<file path="src/rtl/subtractor_pkg.sv">
// subtractor_pkg: shared state encoding and default width for the serial subtractor.
// Revision 1.0
`default_nettype none

package subtractor_pkg;

  typedef enum logic [1:0] {
    IDLE = 2'd0,
    RUN  = 2'd1,
    DONE = 2'd2
  } sub_state_t;

  localparam int SUB_WIDTH_DEFAULT = 8;

endpackage

`default_nettype wire

</file>
<file path="src/rtl/serial_subtractor_ctrl_if.sv">
// serial_subtractor_ctrl_if: start/operand request and result bundle of the serial subtractor.
// Revision 1.0
`default_nettype none

interface serial_subtractor_ctrl_if #(
  parameter int WIDTH = subtractor_pkg::SUB_WIDTH_DEFAULT
);

  logic             start;
  logic [WIDTH-1:0] a;
  logic [WIDTH-1:0] b;
  logic             bin;
  logic             busy;
  logic             done;
  logic [WIDTH-1:0] diff;
  logic             bout;

  modport master (
    output start, a, b, bin,
    input  busy, done, diff, bout
  );

  modport slave (
    input  start, a, b, bin,
    output busy, done, diff, bout
  );

endinterface

`default_nettype wire

</file>
<file path="src/rtl/full_subtractor.sv">
// full_subtractor: one-bit subtract cell, a - b - bin.
// Revision 1.0
`default_nettype none

module full_subtractor (
  input  wire logic a,
  input  wire logic b,
  input  wire logic bin,
  output logic      diff,
  output logic      bout
);

  assign diff = a ^ b ^ bin;
  assign bout = (~a & b) | (~(a ^ b) & bin);

endmodule

`default_nettype wire

</file>
<file path="src/rtl/serial_subtractor_ctrl.sv">
// serial_subtractor_ctrl: computes a - b - bin one bit per clock, LSB first, through a single cell.
// Revision 1.0
`default_nettype none

module serial_subtractor_ctrl
  import subtractor_pkg::*;
#(
  parameter int WIDTH = SUB_WIDTH_DEFAULT
) (
  input  wire logic                clk,
  input  wire logic                rst,
  serial_subtractor_ctrl_if.slave  bus
);

  localparam int KW = (WIDTH > 1) ? $clog2(WIDTH) : 1;
  localparam logic [KW-1:0] K_LAST = KW'(WIDTH - 1);

  sub_state_t       r_state;
  sub_state_t       w_next;
  logic [WIDTH-1:0] r_sa;
  logic [WIDTH-1:0] r_sb;
  logic [WIDTH-1:0] r_diff;
  logic             r_br;
  logic             r_bout;
  logic [KW-1:0]    r_k;
  logic             w_cell_diff;
  logic             w_cell_bout;
  logic             w_last;

  full_subtractor u_cell (
    .a    (r_sa[0]),
    .b    (r_sb[0]),
    .bin  (r_br),
    .diff (w_cell_diff),
    .bout (w_cell_bout)
  );

  assign w_last = (r_k == K_LAST);

  always_ff @(posedge clk) begin
    if (rst) begin
      r_state <= IDLE;
    end else begin
      r_state <= w_next;
    end
  end

  always_comb begin
    w_next = r_state;
    case (r_state)
      IDLE:    if (bus.start) w_next = RUN;
      RUN:     if (w_last)    w_next = DONE;
      DONE:    w_next = IDLE;
      default: w_next = IDLE;
    endcase
  end

  always_ff @(posedge clk) begin
    if (rst) begin
      r_sa   <= '0;
      r_sb   <= '0;
      r_diff <= '0;
      r_br   <= 1'b0;
      r_bout <= 1'b0;
      r_k    <= '0;
    end else begin
      case (r_state)
        IDLE: begin
          if (bus.start) begin
            r_sa <= bus.a;
            r_sb <= bus.b;
            r_br <= bus.bin;
            r_k  <= '0;
          end
        end
        RUN: begin
          r_diff <= {w_cell_diff, r_diff[WIDTH-1:1]};
          r_br   <= w_cell_bout;
          r_sa   <= r_sa >> 1;
          r_sb   <= r_sb >> 1;
          // Counter saturates at the last bit instead of wrapping.
          if (w_last) begin
            r_bout <= w_cell_bout;
          end else begin
            r_k <= r_k + 1'b1;
          end
        end
        default: ;
      endcase
    end
  end

  assign bus.busy = (r_state == RUN);
  assign bus.done = (r_state == DONE);
  assign bus.diff = r_diff;
  assign bus.bout = r_bout;

endmodule

`default_nettype wire

</file>
<file path="src/flat_wrapper.sv">
// flat-port wrapper written by rule: the top's interface ports become plain ports
module serial_subtractor_ctrl_flat import subtractor_pkg::*;
#(
  parameter int WIDTH = SUB_WIDTH_DEFAULT
)
  (clk, rst, bus_start, bus_a, bus_b, bus_bin, bus_busy, bus_done, bus_diff, bus_bout);
  serial_subtractor_ctrl_if #(.WIDTH(WIDTH)) bus_i ();
  input  wire logic clk;
  input  wire logic rst;
  input wire logic [$bits(bus_i.start)-1:0] bus_start;
  input wire logic [$bits(bus_i.a)-1:0] bus_a;
  input wire logic [$bits(bus_i.b)-1:0] bus_b;
  input wire logic [$bits(bus_i.bin)-1:0] bus_bin;
  output wire logic [$bits(bus_i.busy)-1:0] bus_busy;
  output wire logic [$bits(bus_i.done)-1:0] bus_done;
  output wire logic [$bits(bus_i.diff)-1:0] bus_diff;
  output wire logic [$bits(bus_i.bout)-1:0] bus_bout;
  assign bus_i.start = bus_start;
  assign bus_i.a = bus_a;
  assign bus_i.b = bus_b;
  assign bus_i.bin = bus_bin;
  assign bus_busy = bus_i.busy;
  assign bus_done = bus_i.done;
  assign bus_diff = bus_i.diff;
  assign bus_bout = bus_i.bout;
  serial_subtractor_ctrl #(.WIDTH(WIDTH)) u_core (.clk(clk), .rst(rst), .bus(bus_i));
endmodule
</file>
<file path="config.mk">
export PLATFORM = asap7
export DESIGN_NAME = serial_subtractor_ctrl_flat
export DESIGN_NICKNAME = d
export VERILOG_FILES = /design/src/rtl/subtractor_pkg.sv /design/src/rtl/serial_subtractor_ctrl_if.sv /design/src/rtl/full_subtractor.sv /design/src/rtl/serial_subtractor_ctrl.sv /design/src/flat_wrapper.sv
export SDC_FILE = /design/constraint.sdc
export NUM_CORES = 1
export LEC_CHECK = 0
export BUFFER_PORTS_ARGS = -buffer_cell BUFx2_ASAP7_75t_R
export CAP_MARGIN = 15
export CORE_AREA = 3 3 9.6 9.8
export CORNER = BC
export CTS_BUF_LIST = BUFx8_ASAP7_75t_R
export CTS_CLUSTER_DIAMETER = 10
export DETAILED_ROUTE_END_ITERATION = 16
export DIE_AREA = 0 0 12.6 12.8
export GPL_ROUTABILITY_DRIVEN = 0
export GPL_TIMING_DRIVEN = 1
export HOLD_SLACK_MARGIN = 10.0
export PLACE_DENSITY_LB_ADDON = 0.05
export REMOVE_ABC_BUFFERS = 1
export SYNTH_ARGS = -nofsm -noshare
export SYNTH_HDL_FRONTEND = slang
export SYNTH_SLANG_ARGS = --single-unit
</file>
<file path="constraint.sdc">
# times in ps, capacitances in fF
create_clock -name clk -period 290 [get_ports clk]
set_input_delay 14.5 -clock clk [delete_from_list [all_inputs] [get_ports clk]]
set_output_delay 14.5 -clock clk [all_outputs]
set_load 10 [all_outputs]
</file>
# Word level (Yosys, flattened, before mapping)
# Index checks and enable logic that the tools add are counted.
# totals
regBits,31
in_bits,20
output_inout_bits,11
wordCells,39
# classes
add_sub_neg,1
eq_ne,6
muxes,12
bitwise,7
reduce_logical,6
# ops
op,count
8-bit one-hot mux with 2 select lines,2
8-bit two-way mux,2
3-bit two-way mux,2
3-bit one-hot mux with 2 select lines,1
2-bit AND reduction,3
2-bit two-way mux,2
2-bit != test (second input constant),2
2-bit one-hot mux with 2 select lines,1
3-bit by 1-bit adder with 3-bit output (second input constant),1
3-bit equality test (second input constant),1
3-bit AND reduction,1
1-bit bitwise AND,2
2-bit by 1-bit equality test with 1-bit output (second input constant),1
2-bit equality test (second input constant),1
2-bit zero test,1
2-bit by 1-bit != test with 1-bit output (second input constant),1
1-bit inverter,2
1-bit one-hot mux with 2 select lines,1
2-bit nonzero test,1
1-bit bitwise XOR,2
1-bit two-way mux,1
1-bit bitwise OR,1

# Longest topological paths before layout
# Gate-level depths: netlist (run 1).
# depth
ltp_word,5
mapped_depth,5
ltp_nobuf,5

# Modules after synthesis
# A second synthesis (run 1) with hierarchy kept.
# hier_totals
hier_cells,152
area_unflattened_um2,22.016
# modules_own_cells
mod,instances,cells_per_inst,area_each_um2,seq_area_each_um2
serial_subtractor_ctrl,1,149,21.666,9.040
full_subtractor,1,3,0.350,0.000

# Worst setup path after synthesis (run 1)
# Ideal clock, no wire load.
# synth_path
path_kind,reg-to-reg
from,register u_core.r_state[0]
to,register u_core.r_k[1]
setup_ps,10.1
arrival_time_ps,155.6
required_time_ps,279.9
setup_slack_ps,124.3
path_stages_with_launch,6
path_buffers,0
synth_period_minus_slack_ps,165.7
cell_sequence,DFFHQNx1 INVx3 NAND2x2 INVx2 AO21x1 OA211x2
# synth_between
elab_chain_cells,3
word_cells_on_any_way,7
classes_between,eq/ne (3); mux (1); reduce/logical (3)
# synth_rtl
item,line,text
start: declaration,serial_subtractor_ctrl.sv:18,sub_state_t r_state;
start signal: assignment,serial_subtractor_ctrl.sv:44,r_state <= w_next;
2-bit by 1-bit equality test with 1-bit output *,--,
named net bus_busy,flat_wrapper.sv:14,output wire logic [$bits(bus_i.busy)-1:0] bus_busy;
2-bit != test (no source line) / 2-bit nonzero test (equally long branches),--,
3-bit AND reduction (no source line),--,
end signal: assignment,serial_subtractor_ctrl.sv:85,r_k <= r_k + 1'b1;
end: declaration,serial_subtractor_ctrl.sv:25,logic [KW-1:0] r_k;
# The timed path passes the listed nets; every way through them passes the cells marked *.
# A chain may end at the register's enable or synchronous reset.

# Worst setup path in the final report (run 1)
# layout_path
from,register u_core.r_state[1]
to,output bus_busy
# layout_between
elab_chain_cells,1
# layout_rtl
item,line,text
2-bit by 1-bit equality test with 1-bit output,serial_subtractor_ctrl.sv:93,assign bus.busy = (r_state == RUN);
end: declaration,flat_wrapper.sv:14,
# Every way passes these cells.

==> flow_summary.ini, run 1 <==
[run_status]
outcome = finished, final reports clean

[timing]
holdWs_ps = 10.70
max_freq_mhz = 4815
tightest_slew_ps = 83.87
hold_violations = 0
drv_slew = 0
rsz0062_at_grt = no
post-route-min-period_ps = 207.7
skew_ps = 1.307
setup_tns_ps = 0
setup_viol = 0
min_period_over_period = 0.7161
slew_headroom = 0.7379

[critical_path]
path_class = flip-flop to output port
critPathLaunchType = flip-flop
critical_path.endpoint_type = output port
cp.required_ps = 276
worstPathMaxFanout = 12
crit_arrival_ps = 193

[grt]
track_usage = 0.03274
grt_overflow = 0
grt_pass1_vias = 1443
grt_pass1_wl_um = 677
grt_max_degree = 25

[pwr]
p_per_area_nw_per_um2 = 15840
peakVddDrop_mv = 3.689
p_leak_nw = 14.08
fin_total_pwr_w = 0.0004169

[clock_network]
cts_buffers = 5
clk_pin_slew_worst_paths_ps = 10
cts_tree = done
ctsResizeCount = 0
clockBufferDepth = 2
htreeDepth = 2
root_buffer = BUFx8
clk_latency_ps = 35
cts.sinks = 31

[final_layout]
layout_common_cells = BUFx2, DFFHQNx1, INVx1, OA21x2
fin_nets = 214
area_delta_synth_final_pct = 25.09
final_common_cell = BUFx2
drive_gt1_frac = 0.4922
diodes = 0

[floorplan]
start_util = 0.4969
die_h_um = 12.80
die_w_um = 12.60
num_rows = 24
die_area_um2 = 161.3
io_pins = 31
core_um2 = 42.34

[yosys]
syn-cell-area_um2 = 21.04
synth_area_per_cell_um2 = 0.1441
synth_area_leaders = DFFHQNx1, AOI221x1, OA21x2, OA211x2, NAND2x1
yosysSeqAreaShare = 0.4297
ys_warn_count = 1
synthCells = 146
synth_top_area_share = 0.4297
ys_seq_elements = 31
synth_top_cell_by_area = DFFHQNx1
ys_types = 25

[drt]
drt_iter0_markers = 32
drt-vias-per-instance = 6.141
routed_wl_um = 427
drtAntennaViolNets = 0
via_count = 1480
route.detailed.drc = 0
wl_per_cell_um = 1.772
drt-pass1-iter-count = 3

[place]
hpwl_um = 321.1
port_buffers = 30

[hold_path]
hold_path.class = input pin to flip-flop

[job]
cap_violations = 0
-- logic make-up after synthesis --
family | synth area share
flip-flops | 0.4297
AND/OR/NAND/NOR | 0.1268
adder cells (fa/ha/maj) | 0.009702
buffers and inverters | 0.09148
AO/OA/AOI/OAI | 0.3423
-- stage by stage --
step / utilization / worst slack, ps / cells / cell area, um^2
after detailed placement: 0.5644 / 93.80 / 216 / 23.90
after global placement: 0.5644 / 95.32 / 216 / 23.90
after global routing: 0.6216 / 76.81 / 241 / 26.32
final: 0.6216 / 82.33 / 241 / 26.32
after CTS: 0.6216 / 82.71 / 241 / 26.32
after floorplan: - / 62.99 / 136 / 20.14
-- worst max-delay path, cell delays in order, from the launching register on --
cell,delay [ps]
DFFHQNx1,69
NAND2x2,39
INVx2,17
BUFx2,30
-- synth_stat cells --
library cell,n
AND2x2,4
AND3x1,2
AO21x1,8
AO22x1,2
AOI211x1,2
AOI221x1,14
BUFx2,4
BUFx3,4
BUFx4f,1
BUFx6f,1
DFFHQNx1,31
FAx1,1
INVx1,18
INVx2,1
INVx3,1
INVx5,1
NAND2x1,14
NAND2x2,1
NOR2x1,2
OA211x2,11
OA21x2,16
OAI21x1,1
OR3x1,3
OR3x2,2
OR5x2,1
-- flip-flops by register name, summed over array words and instances (netlist names) --
register	cells
u_core.r_k	3
u_core.r_sa	8
u_core.r_sb	8
u_core.r_state	2
u_core.bus.diff	8
u_core.bus.bout	1
u_core.r_br	1
-- final cells by class --
| class | instances | area, um^2 |
|---|---|---|
| flip-flops and latches | 31 | 9.040 |
| multi-input cells | 84 | 10.07 |
| fillers | 231 | 16.02 |
| inverters | 21 | 1.021 |
| clock buffers | 6 | 1.050 |
| clock inverters | 1 | 0.05832 |
| well taps | 48 | 1.400 |
| repair buffers | 50 | 3.674 |
-- repair_timing --
| action | CTS | global route |
|---|---|---|
| setup buffers | 0 | 0 |
| hold buffers | 18 | 0 |
| endpoints found under the hold margin | 18 | 0 |
-- metal layers --
layer,wire (um),GRT usage,up-vias
M1,-,-,604
M2,152,0.06207,779
M3,189,0.05841,73
M4,43,0.01957,24
M5,42,0.02171,0
M6,0,0,0
M7,0,0,-
-- worst paths after layout --
path | endpoint | startpoint | slack [ps] | depth (start not counted)
setup / recovery | bus_busy | u_core.r_state[1] | 82 | 3
hold reg to reg | u_core.r_sa[1] | u_core.r_sa[1] | 43 | 1
setup reg to reg | u_core.r_sa[5] | u_core.r_state[1] | 91 | 4
hold / removal | u_core.r_sa[4] | bus_a[4] | 11 | 4
-- report_power, final --
part	total [W]	leakage [nW]	switching, W	internal, W
clock	0.000151	0.946	0.0000565	0.0000943
sequential	0.000184	5.00	0.00000788	0.000176
combinational	0.0000818	8.13	0.0000453	0.0000365
Power figures use the tool's default switching activity.
==> run 2: changes to the inputs <==
==> constraint.sdc (replaced) <==
# times in ps, capacitances in fF
create_clock -name clk -period 211 [get_ports clk]
set_input_delay 10.55 -clock clk [delete_from_list [all_inputs] [get_ports clk]]
set_output_delay 10.55 -clock clk [all_outputs]
set_load 10 [all_outputs]
==> flow_summary.ini, run 2 (synthesis gave the netlist of run 1 again) <==
[clock_network]
cts_tree = done
cts_buffers = 5
htreeDepth = 2
clk_latency_ps = 35
clockBufferDepth = 2
cts.sinks = 31
root_buffer = BUFx8
clk_pin_slew_worst_paths_ps = 10
cts_setup_buffers = 0
ctsResizeCount = 0
ctsHoldBuffers = 45

[timing]
hold_violations = 0
rsz0062_at_grt = no
drv_slew = 0
tightest_slew_ps = 69.94
skew_ps = 1.616
max_freq_mhz = 5459
post-route-min-period_ps = 183.2
min_period_over_period = 0.8681
slew_headroom = 0.7814
timing.final.ws_setup_ps = 27.82
setup_viol = 0

[job]
cap_violations = 0

[critical_path]
crit_arrival_ps = 215
ff2ff_setup_slack_ps = 28
worstPathMaxFanout = 21
path_class = flip-flop to flip-flop
critical_path.endpoint_type = flip-flop
cp.required_ps = 243
critPathLaunchType = flip-flop
reg2reg_depth = 6

[pwr]
p_seq_frac = 0.415
peakVddDrop_mv = 5.321
switching_share = 0.2559
p_clk_frac = 0.376
p_sw_w = 0.0001562
p_leak_nw = 15.92
power_frac_comb = 0.209
p_per_area_nw_per_um2 = 21200
power.internal_w = 0.0004542

[place]
place_ws_ps = 41.01
port_buffers = 30
hpwl_um = 330.1

[run_status]
outcome = finished, final reports clean

[drt]
routed_wl_um = 459
drt_iter0_markers = 25
via_count = 1623
drtAntennaViolNets = 0
route.detailed.drc = 0
wl_per_cell_um = 1.681
drt-vias-per-instance = 5.945
drt-pass1-iter-count = 4

[final_layout]
layout_common_cells = BUFx2, DFFHQNx1, INVx1, OA21x2
fin_nets = 245
area_delta_synth_final_pct = 36.87
final_common_cell = BUFx2
diodes = 0
fillers = 233
drive_gt1_frac = 0.5600
fin_util = 0.6801

[floorplan]
die_w_um = 12.60
die_area_um2 = 161.3
die_h_um = 12.80
num_rows = 24
core_um2 = 42.34
start_util = 0.4969
io_pins = 31

[hold_path]
hold_depth = 4
hold_path.class = input pin to flip-flop

[grt]
grt_overflow = 0
grt_pass1_vias = 1683
grt_pass1_wl_um = 751
grt_max_degree = 22
track_usage = 0.03552
## run 2: cell types whose count changed in the layout (fill, tap and decap cells not counted), sizes merged
cell / previous run / this run
BUF: 56 / 88
## run 2: routing by layer
layer  part of all wire  vias to the layer above  wire (um)  global-route usage
M3                 0.48                       60        220             0.06942
M4                0.081                       24         37             0.01763
M1                    -                      667          -                   -
M6                    0                        0          0                   0
M5                0.081                        0         37             0.02221
M2                 0.36                      872        163             0.06481
M7                    0                        -          0                   0
## run 2: path summary, 6_finish.rpt
| kind | start | endpoint |
|---|---|---|
| worst max-delay path | u_core.r_state[0] | u_core.r_sb[5] |
| worst min-delay path | bus_a[7] | u_core.r_sa[7] |
| worst max register to register | u_core.r_state[0] | u_core.r_sb[5] |
| worst min register to register | u_core.r_sb[6] | u_core.r_sb[6] |
## run 2: layout make-up
type | instances | area (um^2) | share of cell area
multi-input cells | 84 | 10.07 | 0.3499
well taps | 48 | 1.400 | 0.04861
flip-flops and latches | 31 | 9.040 | 0.3139
repair buffers | 81 | 5.992 | 0.2081
inverters | 21 | 1.021 | 0.03544
clock buffers | 7 | 1.225 | 0.04253
clock inverters | 1 | 0.04374 | 0.001519
## run 2: critical path: stages (launching register included)
cell	delay (ps)
DFFHQNx1	54
INVx3	18
NAND2x2	16
BUFx3	29
OA21x2	24
AOI221x1	11
BUFx2	18
## run 2: power by group through the flow
stage                     logic [W]  registers [W]  clock network [W]
final                      0.000128       0.000253           0.000229
after global routing       0.000134       0.000254           0.000237
after CTS                  0.000128       0.000254           0.000230
after detailed placement   0.000107       0.000259                  0
after global placement     0.000106       0.000259                  0
after floorplan           0.0000811       0.000258                  0
## run 2: per-stage QoR
stage	cells	power [W]	area, um^2	TNS [ps]	hold WS [ps]
after CTS	273	0.0006119	28.80	0	12.07
after floorplan	136	0.0003388	20.14	-34.12	5.815
final	273	0.0006104	28.80	0	12.57
after global routing	273	0.0006253	28.80	0	12.12
after global placement	220	0.0003654	24.25	0	32.18
after detailed placement	220	0.0003664	24.25	0	32.65
==> run 3: changes to the inputs <==
--- a/config.mk
+++ b/config.mk
@@ -15,7 +15,7 @@
 export DIE_AREA = 0 0 12.6 12.8
 export GPL_ROUTABILITY_DRIVEN = 0
 export GPL_TIMING_DRIVEN = 1
-export HOLD_SLACK_MARGIN = 10.0
+export HOLD_SLACK_MARGIN = 15.0
 export PLACE_DENSITY_LB_ADDON = 0.05
 export REMOVE_ABC_BUFFERS = 1
 export SYNTH_ARGS = -nofsm -noshare
==> flow_summary.ini, run 3 (synthesis gave the netlist of run 1 again) <==
[run_status]
outcome = finished, final reports clean

[floorplan]
die_h_um = 12.80
num_rows = 24
core_um2 = 42.34
io_pins = 31
die_w_um = 12.60
start_util = 0.4969
die_area_um2 = 161.3

[timing]
hold_violations = 0
min_period_over_period = 0.8690
drv_slew = 0
rsz0062_at_grt = no
slew_headroom = 0.7813
max_freq_mhz = 5454
post-route-min-period_ps = 183.4
tightest_slew_ps = 69.98
setup_viol = 0
holdWs_ps = 16.47
skew_ps = 1.681

[critical_path]
slowest_stage = DFFHQNx1
critPathTopFamily = buffers and inverters
max_stage_delay_ps = 54
path_buf_inv = 3
critPathLaunchType = flip-flop
path_cells = INVx3, NAND2x2, BUFx3, OA21x2, AOI221x1, BUFx2
path_class = flip-flop to flip-flop
critical_path.endpoint_type = flip-flop
crit_arrival_ps = 215
cp.required_ps = 243
worstPathMaxFanout = 21

[pwr]
p_leak_nw = 16.05
fin_total_pwr_w = 0.0006121
peakVddDrop_mv = 5.329
p_per_area_nw_per_um2 = 21100

[place]
port_buffers = 30
dp_cells = 220
post_dp_cell_area_um2 = 24.25
hpwl_um = 330.1

[grt]
track_usage = 0.03569
grt_overflow = 0
grt_max_degree = 22
grt_pass1_vias = 1705
grt_pass1_wl_um = 757

[final_layout]
layout_common_cells = BUFx2, DFFHQNx1, INVx1, OA21x2
fin_cells = 276
final-seq-area_um2 = 9.040
fillers = 228
final_common_cell = BUFx2
diodes = 0
drive_gt1_frac = 0.5658
fin_nets = 248
final_cell_area_um2 = 29.01
multiInputGateArea_um2 = 10.07
area_delta_synth_final_pct = 37.91

[drt]
drtAntennaViolNets = 0
routed_wl_um = 462
route.detailed.drc = 0
drt_iter0_markers = 24
wl_per_cell_um = 1.674
drt-pass1-iter-count = 4
drt-vias-per-instance = 5.938
via_count = 1639

[clock_network]
cts_buffers = 5
root_buffer = BUFx8
cts_setup_buffers = 0
clk_pin_slew_worst_paths_ps = 10
htreeDepth = 2
cts.sinks = 31
ctsHoldBuffers = 48
ctsResizeCount = 0
clk_latency_ps = 35
clockBufferDepth = 2
cts_tree = done

[job]
cap_violations = 0

[hold_path]
hold_path.class = input pin to flip-flop
-- run 3: area by class of cell --
class                      instances  share of cell area
multi-input combinational         84              0.3472
sequential                        31              0.3116
timing repair buffer              84              0.2141
tap                               48             0.04824
clock buffer                       7             0.04221
inverter                          21             0.03518
clock inverter                     1            0.001508
-- run 3: report_power, final --
part / internal [W] / switching [W]
clock: 0.000150 / 0.0000793
combinational: 0.0000625 / 0.0000665
sequential: 0.000243 / 0.0000109
total: 0.000455 / 0.000157
-- run 3: worst paths after layout --
check,start,end,slack [ps],depth (start not counted)
min,bus_bin,u_core.r_br,16,4
max,u_core.r_state[0],u_core.r_sb[5],28,6
max reg2reg,u_core.r_state[0],u_core.r_sb[5],28,6
min reg2reg,u_core.r_sb[6],u_core.r_sb[6],53,2
-- run 3: stage by stage --
step | TNS (ps) | setup WS (ps) | util
6_report | 0 | 27.63 | 0.6853
5_1_grt | 0 | 21.78 | 0.6853
3_5_place_dp | 0 | 41.01 | 0.5727
4_1_cts | 0 | 29.94 | 0.6853
2_1_floorplan | -34.12 | -16.01 | -
3_3_place_gp | 0 | 43.77 | 0.5727
-- run 3: worst register-to-register path, stage delays in order (launching register included) --
cell and delay (ps):
DFFHQNx1 54, INVx3 19, NAND2x2 17, BUFx3 30
OA21x2 32, AOI221x1 11, BUFx2 18
-- run 3: metal layers --
layer | GRT usage | routed length (um) | vias to the layer above
M5 | 0.02221 | 38 | 0
M2 | 0.06481 | 164 | 882
M6 | 0 | 0 | 0
M3 | 0.07016 | 221 | 58
M7 | 0 | 0 | -
M1 | - | - | 673
M4 | 0.01763 | 37 | 26
